### config.mk
export PLATFORM = ihp-sg13g2
export DESIGN_NAME = gate_truth_sweeper
export DESIGN_NICKNAME = d
export VERILOG_FILES = /design/src/rtl/gate_test_pkg.sv /design/src/rtl/gate_truth_sweeper.sv
export SDC_FILE = /design/constraint.sdc
export NUM_CORES = 1
export LEC_CHECK = 0
export BUFFER_PORTS_ARGS = -buffer_cell sg13g2_buf_2
export CAP_MARGIN = 0
export CORE_AREA = 22 22 85 88
export CTS_CLUSTER_SIZE = 7
export DETAILED_ROUTE_END_ITERATION = 16
export DIE_AREA = 0 0 107 110
export PLACE_DENSITY = 0.6
export SLEW_MARGIN = 15
export SYNTH_ARGS = -nofsm -noshare
export SYNTH_HDL_FRONTEND = slang
export SYNTH_SLANG_ARGS = --single-unit
### constraint.sdc
create_clock -name clk -period 1.5 [get_ports clk]
set_input_delay 0.15 -clock clk [delete_from_list [all_inputs] [get_ports clk]]
set_output_delay 0.15 -clock clk [all_outputs]
set_load 0.05 [all_outputs]
### src/rtl/gate_test_pkg.sv
// Shared types and reference truth tables for the gate truth-table sweeper.
package gate_test_pkg;

    typedef enum logic [1:0] {
        IDLE   = 2'd0,
        WAIT   = 2'd1,
        SAMPLE = 2'd2,
        DONE   = 2'd3
    } state_t;

    // Bit i is the expected output when the gate inputs equal i.
    localparam logic [3:0] TT_NAND2 = 4'b0111;
    localparam logic [3:0] TT_AND2  = 4'b1000;
    localparam logic [3:0] TT_OR2   = 4'b1110;
    localparam logic [3:0] TT_NOR2  = 4'b0001;
    localparam logic [3:0] TT_XOR2  = 4'b0110;

endpackage

### src/rtl/gate_truth_sweeper.sv
// Drives every input combination into a combinational gate, waits for it to
// settle, and checks the sampled output against an expected truth table.
module gate_truth_sweeper
    import gate_test_pkg::*;
#(
    parameter int              N_IN   = 2,
    parameter int              SETTLE = 1,
    parameter logic [2**N_IN-1:0] TRUTH = TT_NAND2
) (
    input  logic            clk,
    input  logic            rst,
    input  logic            start,
    input  logic            gate_out,
    output logic [N_IN-1:0] gate_in,
    output logic            busy,
    output logic            done,
    output logic            pass,
    output logic [N_IN:0]   err_count,
    output logic [N_IN-1:0] first_err_idx
);

    localparam logic [N_IN-1:0] LAST_IDX   = '1;
    localparam logic [N_IN:0]   ERR_MAX    = (N_IN+1)'(2**N_IN);
    localparam logic [3:0]      SETTLE_CNT = 4'(SETTLE);

    state_t          state;
    logic [N_IN-1:0] idx;
    logic [3:0]      wait_cnt;
    logic            mismatch;

    function automatic logic [N_IN:0] sat_inc(input logic [N_IN:0] v);
        if (v == ERR_MAX)
            return v;
        return v + 1'b1;
    endfunction

    assign mismatch = (gate_out != TRUTH[idx]);

    always_ff @(posedge clk) begin
        if (rst) begin
            state         <= IDLE;
            gate_in       <= '0;
            idx           <= '0;
            wait_cnt      <= '0;
            busy          <= 1'b0;
            done          <= 1'b0;
            pass          <= 1'b0;
            err_count     <= '0;
            first_err_idx <= '0;
        end else begin
            done <= 1'b0;
            case (state)
                IDLE: begin
                    if (start) begin
                        gate_in   <= '0;
                        idx       <= '0;
                        wait_cnt  <= SETTLE_CNT;
                        err_count <= '0;
                        pass      <= 1'b0;
                        busy      <= 1'b1;
                        state     <= WAIT;
                    end
                end
                WAIT: begin
                    if (wait_cnt == 4'd0)
                        state <= SAMPLE;
                    else
                        wait_cnt <= wait_cnt - 4'd1;
                end
                SAMPLE: begin
                    if (mismatch) begin
                        err_count <= sat_inc(err_count);
                        if (err_count == '0)
                            first_err_idx <= idx;
                    end
                    if (idx == LAST_IDX) begin
                        busy  <= 1'b0;
                        state <= DONE;
                    end else begin
                        idx      <= idx + 1'b1;
                        gate_in  <= idx + 1'b1;
                        wait_cnt <= SETTLE_CNT;
                        state    <= WAIT;
                    end
                end
                DONE: begin
                    // err_count already includes the final SAMPLE's result here.
                    done  <= 1'b1;
                    pass  <= (err_count == '0);
                    state <= IDLE;
                end
                default: state <= IDLE;
            endcase
        end
    end

endmodule
==> results of run 1 <==
==> synth_stat cells, drive strengths merged <==
| master | instances | area (um2) |
|---|---|---|
| a21oi | 13 | 118 |
| a221oi | 1 | 14.5 |
| xnor2 | 3 | 43.5 |
| nor2b | 5 | 52.6 |
| nand3 | 4 | 36.3 |
| or3 | 1 | 12.7 |
| a21o | 1 | 12.7 |
| or4 | 1 | 14.5 |
| o21ai | 9 | 81.6 |
| nand2b | 2 | 18.1 |
| inv | 6 | 32.7 |
| tiehi | 1 | 7.26 |
| nor3 | 5 | 45.4 |
| a22oi | 5 | 54.2 |
| and2 | 4 | 36.3 |
| or2 | 1 | 9.07 |
| nand2 | 8 | 61.7 |
| nand3b | 1 | 12.7 |
| nor4 | 1 | 10.9 |
| nor2 | 9 | 65.3 |
| dfrbpq | 16 | 784 |
| buf | 4 | 105 |
==> worst max-delay path, cell delays in order (launching register included) <==
cell and delay, ps:
dfrbpq_1 270, nand2_2 130, xnor2_1 230, or3_1 190, a21oi_1 70
==> metrics by stage <==
step / power (mW) / instance area (um2) / setup WS, ps / hold WS [ps] / utilization
global route: 0.867 / 1830 / 402 / 95.1 / 0.452
floorplan: 0.683 / 1740 / 470 / 278 / -
detailed placement: 0.690 / 1780 / 499 / 294 / 0.441
CTS: 0.844 / 1830 / 484 / 97.4 / 0.452
finish: 0.836 / 1830 / 490 / 109 / 0.452
global placement: 0.688 / 1780 / 539 / 289 / 0.441
==> power by group <==
| part | switching, mW | internal (mW) |
|---|---|---|
| Clock | 0.0882 | 0.0657 |
| Combinational | 0.0531 | 0.0287 |
| Sequential | 0.00904 | 0.591 |
| Total | 0.150 | 0.686 |
==> logic make-up after synthesis <==
logic type | Yosys count
AOI/OAI and AO/OA | 29
buffers and inverters | 10
xor gates and xnor gates | 3
DFF | 16
and+or+nand+nor | 42
other | 1
==> registers in the layout, summed over array words and instances, names as in the netlist <==
| name | flops |
|---|---|
| done | 1 |
| busy | 1 |
| first_err_idx | 2 |
| wait_cnt | 4 |
| pass | 1 |
| err_count | 3 |
| state | 2 |
| idx | 2 |
==> final timing paths <==
path                    start            to  slack (ps)  cells after the start
setup / recovery       idx[0]  err_count[2]         490                      4
hold / removal            rst  err_count[2]         110                      2
setup reg to reg       idx[0]  err_count[2]         490                      4
hold reg to reg   wait_cnt[3]   wait_cnt[2]         300                      2
==> area by class of cell <==
cell class | count | share of cell area
tie cells | 16 | 0.0636
clock buffers | 5 | 0.0249
multi-input cells | 74 | 0.384
inverters | 6 | 0.0179
flip-flops and latches | 16 | 0.429
repair buffers | 17 | 0.0805
==> layer usage <==
layer	routed length (um)	global-route usage	share of wire
Metal5	0	0	0
Metal4	68	0	0.025
Metal3	1180	0.0586	0.44
Metal2	1460	0.0862	0.54
==> flow_summary_export.csv, run 1 <==
group,metric,value,unit
worst_setup_path,cp_max_fo,7,
clock_network,clock_latency,180,ps
worst_setup_path,cp-start-kind,"flop",
timing,maxSlewHeadroom,0.889,
place,gp_congestion,0.483,
finish,final_nets,140,
worst_setup_path,arrival,1070,ps
synth,synthCells,101,
global_routing,grt_max_degree,9,
clock_network,cts_resized,0,
clock_network,path_clk_slew,50,ps
finish,drive_gt1_frac,0.157,
timing,slew_violations,0,
global_routing,grt.total_usage,0.0355,
synth,ys_seq_area_frac,0.481,
timing,hold_violations,0,
synth,ys_ff_latch,16,
global_routing,grt_overflow,0,
route,ant_nets,0,
synth,muxShareOfSynthArea,0,
finish,finalNonFillerCells,134,
timing,rsz0062_at_grt,"no",
floorplanning,num_io_pins,14,
synth,synth_comb_area_leader,"simple AND/OR/NAND/NOR gates",
global_routing,antenna_found_initial,0,
place,dp.cells,129,
synth,yosysWarnings,1,
finish,area_delta_synth_final,12.0,%
timing,setup_tns,0,ps
route,vias,741,
clock_network,tritoncts,"done",
hold_path,min_path_type,"input pin to flop",
worst_setup_path,cp-end-kind,"flop",
floorplanning,tap_cells,0,
power,p_leak,142,nW
floorplanning,floorplan.die.height,110,um
route,first_pass_iters,4,
power,peakVddDrop,10800,uV
route,drt_wl_total,2710,um
finish,fill_cells,260,
floorplanning,die_x,107,um
floorplanning,start_util,0.403,
finish,layout_commonest_cell,"buf_2",
floorplanning,fp.coreArea,0.00404,mm2
timing,finalCritPeriodShare,0.673,
clock_network,root_buffer,"buf_2",
timing,max_freq,0.991,GHz
timing,clock_skew,3.27,ps
route,via_per_inst,5.53,
place,io_buffers,13,
route,wire_per_inst,20.2,um
run_status,status,"complete, no violations",
route,remaining_drc_errors,0,
timing,min_period,1010,ps
route,drt_iter0_markers,51,
timing,worst_pin_slew,280,ps
power,powerDensity,458,mW/mm2
floorplanning,die-area,0.0118,mm2
flow_run,maxCapViolCount,0,
global_routing,grt_pass1_wl,4410,um
worst_setup_path,required,1560,ps
timing,setup_viol,0,
synth,synth_area,0.00163,mm2
clock_network,cts_buffer_depth,2,
synth,yosys.area_share.simple,0.231,
global_routing,first_global_vias,760,
finish,multi_input_area,700,um2
floorplanning,rows,17,
clock_network,hold_buffers,0,
clock_network,clkSinkCount,16,
place,dp_hpwl,2120,um
worst_setup_path,worst-setup-path-type,"flop to flop",
clock_network,numCtsBuffers,5,
clock_network,h-tree-depth,2,
synth,synth_cell_types,25,
timing,drv_fanout,0,
synth,avgSynthCellArea,16.1,um2
synth,synthXorXnorAreaFrac,0.0267,
clock_network,post-cts-setup-buffers,0,
finish,mostFrequentLayoutCells,"buf_2 (18), dfrbpq_1 (16), tiehi (16)",
finish,regArea,784,um2
synth,synth_compound_area_frac,0.173,
finish,insertedDiodeCount,0,
Note: power is estimated with default switching activity, not from simulation.
==> inputs of run 2 (changes only) <==
Clock period 1.5 ns to 1 ns, I/O delays scaled along.
==> flow_summary_export.csv, run 2 (same netlist as run 1, synthesis figures left out) <==
group,metric,value,unit
route,first_pass_iters,4,
finish,drive_gt1_frac,0.186,
place,gp_congestion,0.493,
floorplanning,rows,17,
route,remaining_drc_errors,0,
global_routing,first_global_vias,761,
hold_path,min_path_type,"input pin to flop",
route,metal2_length,1600,um
floorplanning,tap_cells,0,
global_routing,grt_overflow,0,
timing,setup_tns,0,ps
worst_setup_path,cp-end-kind,"flop",
global_routing,grt.total_usage,0.0354,
finish,fill_cells,259,
place,pre_cts_ws,76.2,ps
worst_setup_path,cp_max_fo,7,
worst_setup_path,cp-start-kind,"flop",
finish,final_core_util,0.470,
route,wl_metal4,30,um
finish,regArea,787,um2
route,via_per_inst,5.56,
clock_network,cts_resized,0,
power,p_leak,138,nW
clock_network,numCtsBuffers,5,
timing,setup_slack,64.7,ps
place,io_buffers,13,
clock_network,post-cts-setup-buffers,0,
route,wire_per_inst,20.3,um
timing,slew_violations,0,
timing,drv_fanout,0,
timing,hold_violations,0,
hold_path,hold_start,"rst",
floorplanning,start_util,0.403,
finish,layout_commonest_cell,"buf_2",
global_routing,grt_max_degree,9,
finish,final_nets,144,
power,powerDensity,688,mW/mm2
floorplanning,fp.coreArea,0.00404,mm2
finish,top_register,"wait_cnt",
timing,min_period,935,ps
floorplanning,floorplan.die.height,110,um
floorplanning,num_io_pins,14,
timing,maxSlewHeadroom,0.908,
route,drt_wl_total,2840,um
timing,max_freq,1.07,GHz
floorplanning,die-area,0.0118,mm2
flow_run,maxCapViolCount,0,
worst_setup_path,arrival,1000,ps
worst_setup_path,timing.critical_path.from,"idx[0]",
global_routing,grt_pass1_wl,4410,um
clock_network,root_buffer,"buf_2",
route,ant_nets,0,
worst_setup_path,regToRegSetupSlack,60,ps
timing,clock_skew,10.3,ps
timing,setup_viol,0,
clock_network,tritoncts,"done",
timing,finalCritPeriodShare,0.935,
run_status,status,"complete, no violations",
worst_setup_path,required,1060,ps
timing,worst_pin_slew,231,ps
clock_network,clock_latency,190,ps
clock_network,clkSinkCount,16,
floorplanning,die_x,107,um
place,dp_hpwl,2060,um
finish,area_delta_synth_final,16.5,%
global_routing,antenna_found_initial,0,
worst_setup_path,worst-setup-path-type,"flop to flop",
finish,insertedDiodeCount,0,
power,peakVddDrop,5170,uV
clock_network,h-tree-depth,2,
finish,largest_reg_flops,4,
finish,reg_top3,"wait_cnt (4), err_count (3)",
route,routed-wl-metal3,1210,um
finish,multi_input_area,700,um2
clock_network,hold_buffers,0,
route,vias,778,
route,drt_iter0_markers,46,
finish,mostFrequentLayoutCells,"buf_2 (19), tiehi (16), dfrbpq_1 (14)",
worst_setup_path,reg2reg_from,"idx[0]",
clock_network,path_clk_slew,60,ps
clock_network,cts_buffer_depth,2,
-- run 2: final timing paths --
path	to	cells past startpoint
max	err_count[2]	4
min	err_count[0]	4
max reg2reg	err_count[2]	4
min reg2reg	wait_cnt[2]	2
-- run 2: final cells by class --
class                   instances  share of cell area
repair buffers                 21               0.106
inverters                       6              0.0172
clock buffers                   7              0.0315
flip-flops and latches         16               0.415
multi-input cells              74               0.369
tie cells                      16              0.0612
-- run 2: per-layer routing --
metal,GRT usage,vias up,share of wire
Metal5,0,-,0
Metal4,0,0,0.011
Metal3,0.0564,9,0.43
Metal2,0.0886,349,0.56
Metal1,-,420,-
-- run 2: worst max-delay path, cell delays in order (launching register included) --
cell      delay [ps]
dfrbpq_2         240
nand2_2          110
xnor2_1          210
or3_1            180
a21oi_1           70
-- run 2: metrics by stage --
stage	instance area, um2	hold WS (ps)	total power [mW]	std cells
floorplan	1740	278	1.03	116
global placement	1790	287	1.04	130
detailed placement	1790	289	1.04	130
CTS	1850	155	1.30	137
global route	1900	151	1.36	140
finish	1900	158	1.31	140
-- run 2: power by group --
| part | internal, mW | total (mW) | switching [mW] |
|---|---|---|---|
| Sequential | 0.886 | 0.900 | 0.0136 |
| Clock | 0.121 | 0.269 | 0.147 |
| Combinational | 0.0523 | 0.136 | 0.0841 |
| Total | 1.06 | 1.31 | 0.245 |
==> inputs of run 3 (changes only) <==
Settings changed: CAP_MARGIN 0 to unset, CTS_BUF_LIST set to sg13g2_buf_4.
==> flow_summary_export.csv, run 3 (same netlist as run 1, synthesis figures left out) <==
group,metric,value,unit
run_status,status,"complete, no violations",
floorplanning,die_x,107,um
flow_run,maxCapViolCount,0,
timing,slew_violations,0,
clock_network,numCtsBuffers,5,
clock_network,post-cts-setup-buffers,0,
route,ant_nets,0,
hold_path,min_path_cells,4,
floorplanning,num_io_pins,14,
global_routing,antenna_found_initial,0,
clock_network,root_buffer,"buf_4",
global_routing,grt.total_usage,0.0354,
global_routing,grt_overflow,0,
route,wire_per_inst,19.9,um
place,dp.cells,130,
floorplanning,fp.coreArea,0.00404,mm2
hold_path,hold_start,"rst",
power,switchingPower,0.248,mW
route,drt_wl_total,2760,um
power,p_sw_frac,0.180,
worst_setup_path,cp-start-kind,"flop",
timing,worst_pin_slew,232,ps
floorplanning,start_util,0.403,
timing,min_period,930,ps
finish,fill_cells,263,
timing,whs,170,ps
worst_setup_path,required,1060,ps
power,p_leak,137,nW
place,dp_hpwl,2060,um
timing,setup_viol,0,
clock_network,path_clk_slew,40,ps
power,p_clk_frac,0.248,
finish,area_delta_synth_final,16.5,%
power,powerDensity,725,mW/mm2
route,remaining_drc_errors,0,
timing,setup_tns,0,ps
clock_network,h-tree-depth,2,
floorplanning,floorplan.die.height,110,um
power,combinationalPowerShare,0.095,
floorplanning,tap_cells,0,
place,gp_congestion,0.493,
timing,maxSlewHeadroom,0.908,
hold_path,min_path_type,"input pin to flop",
worst_setup_path,crit_chain,"nand2_2, xnor2_1, or3_1, a21oi_1",
power,internal_power,1.13,mW
worst_setup_path,cp-end-kind,"flop",
clock_network,cts_buffer_depth,2,
finish,final_nets,143,
timing,max_freq,1.07,GHz
route,first_pass_iters,4,
finish,finalNonFillerCells,139,
worst_setup_path,cp_max_fo,7,
clock_network,hold_buffers,0,
clock_network,clkSinkCount,16,
clock_network,clock_latency,180,ps
route,drt_iter0_markers,29,
timing,drv_fanout,0,
worst_setup_path,slowest_delay,230,ps
global_routing,first_global_vias,761,
hold_path,whs_endpoint,"err_count[0]",
finish,drive_gt1_frac,0.180,
finish,largest_reg_flops,4,
timing,clock_skew,5.47,ps
finish,top_register,"wait_cnt",
worst_setup_path,crit_path_top_delay_cell,"dfrbpq_2",
worst_setup_path,regToRegSetupSlack,70,ps
place,io_buffers,13,
worst_setup_path,r2r_cells,4,
clock_network,cts_resized,0,
floorplanning,rows,17,
finish,reg_top3,"wait_cnt (4), err_count (3)",
timing,hold_violations,0,
route,vias,781,
power,peakVddDrop,5070,uV
worst_setup_path,reg2reg_from,"idx[0]",
global_routing,grt_pass1_wl,4410,um
timing,finalCritPeriodShare,0.930,
worst_setup_path,worst-setup-path-type,"flop to flop",
global_routing,grt_max_degree,9,
floorplanning,die-area,0.0118,mm2
clock_network,tritoncts,"done",
finish,layout_commonest_cell,"tiehi",
worst_setup_path,arrival,990,ps
worst_setup_path,r2r-end,"err_count[2]",
finish,insertedDiodeCount,0,
power,power_frac_seq,0.656,
finish,mostFrequentLayoutCells,"tiehi (16), dfrbpq_1 (14), buf_2 (14)",
route,via_per_inst,5.62,
run 3: changes by cell type in the layout (fill, tap and decap cells not counted):
cell	change
buf_2	-5
inv_1	+2
buf_1	-2
buf_4	+5
buf_8	-1
run 3: final cells by class:
class | count | area [um2] | area share
sequential | 16 | 787 | 0.415
clock buffer | 5 | 72.6 | 0.0382
clock inverter | 2 | 10.9 | 0.00574
multi-input combinational | 74 | 700 | 0.369
timing repair buffer | 20 | 178 | 0.0937
inverter | 6 | 32.7 | 0.0172
tie | 16 | 116 | 0.0612
run 3: critical path, delay by kind of cell, from the launching register on:
| family | cells | cell delay [ps] |
|---|---|---|
| XOR/XNOR | 1 | 210 |
| AO/OA/AOI/OAI | 1 | 70 |
| AND/OR/NAND/NOR | 2 | 290 |
| flip-flops | 1 | 230 |
run 3: worst max path at each step:
stage                        start            to  cells past startpoint
after floorplan             idx[0]  err_count[2]                      4
after global placement      idx[0]  err_count[2]                      4
after detailed placement    idx[0]  err_count[2]                      4
after CTS                   idx[0]  err_count[2]                      4
after global routing      state[1]   wait_cnt[1]                      5
final                       idx[0]  err_count[2]                      4
run 3: routing by layer:
layer   global-route usage  part of all wire  wire (um)  vias to the layer above
Metal1                   -                 -          -                      420
Metal2              0.0886              0.54       1480                      345
Metal3              0.0564              0.44       1210                       16
Metal4                   0             0.026         73                        0
Metal5                   0                 0          0                        -
run 3: power groups by stage:
stage	sequential, mW	combinational, mW	clock [mW]
6_report	0.903	0.131	0.342
5_1_grt	0.904	0.145	0.380
4_1_cts	0.903	0.125	0.356
3_5_place_dp	0.913	0.123	0
3_3_place_gp	0.913	0.122	0
2_1_floorplan	0.923	0.103	0
run 3: per-stage QoR:
step                       util  setup slack, ps  total power [mW]  area, um2
final                     0.470             69.5              1.38       1900
after global routing      0.470            -2.50              1.43       1900
after CTS                 0.464             55.2              1.38       1880
after detailed placement  0.444             76.2              1.04       1790
after global placement    0.444             68.7              1.04       1790
after floorplan               -             91.1              1.03       1740
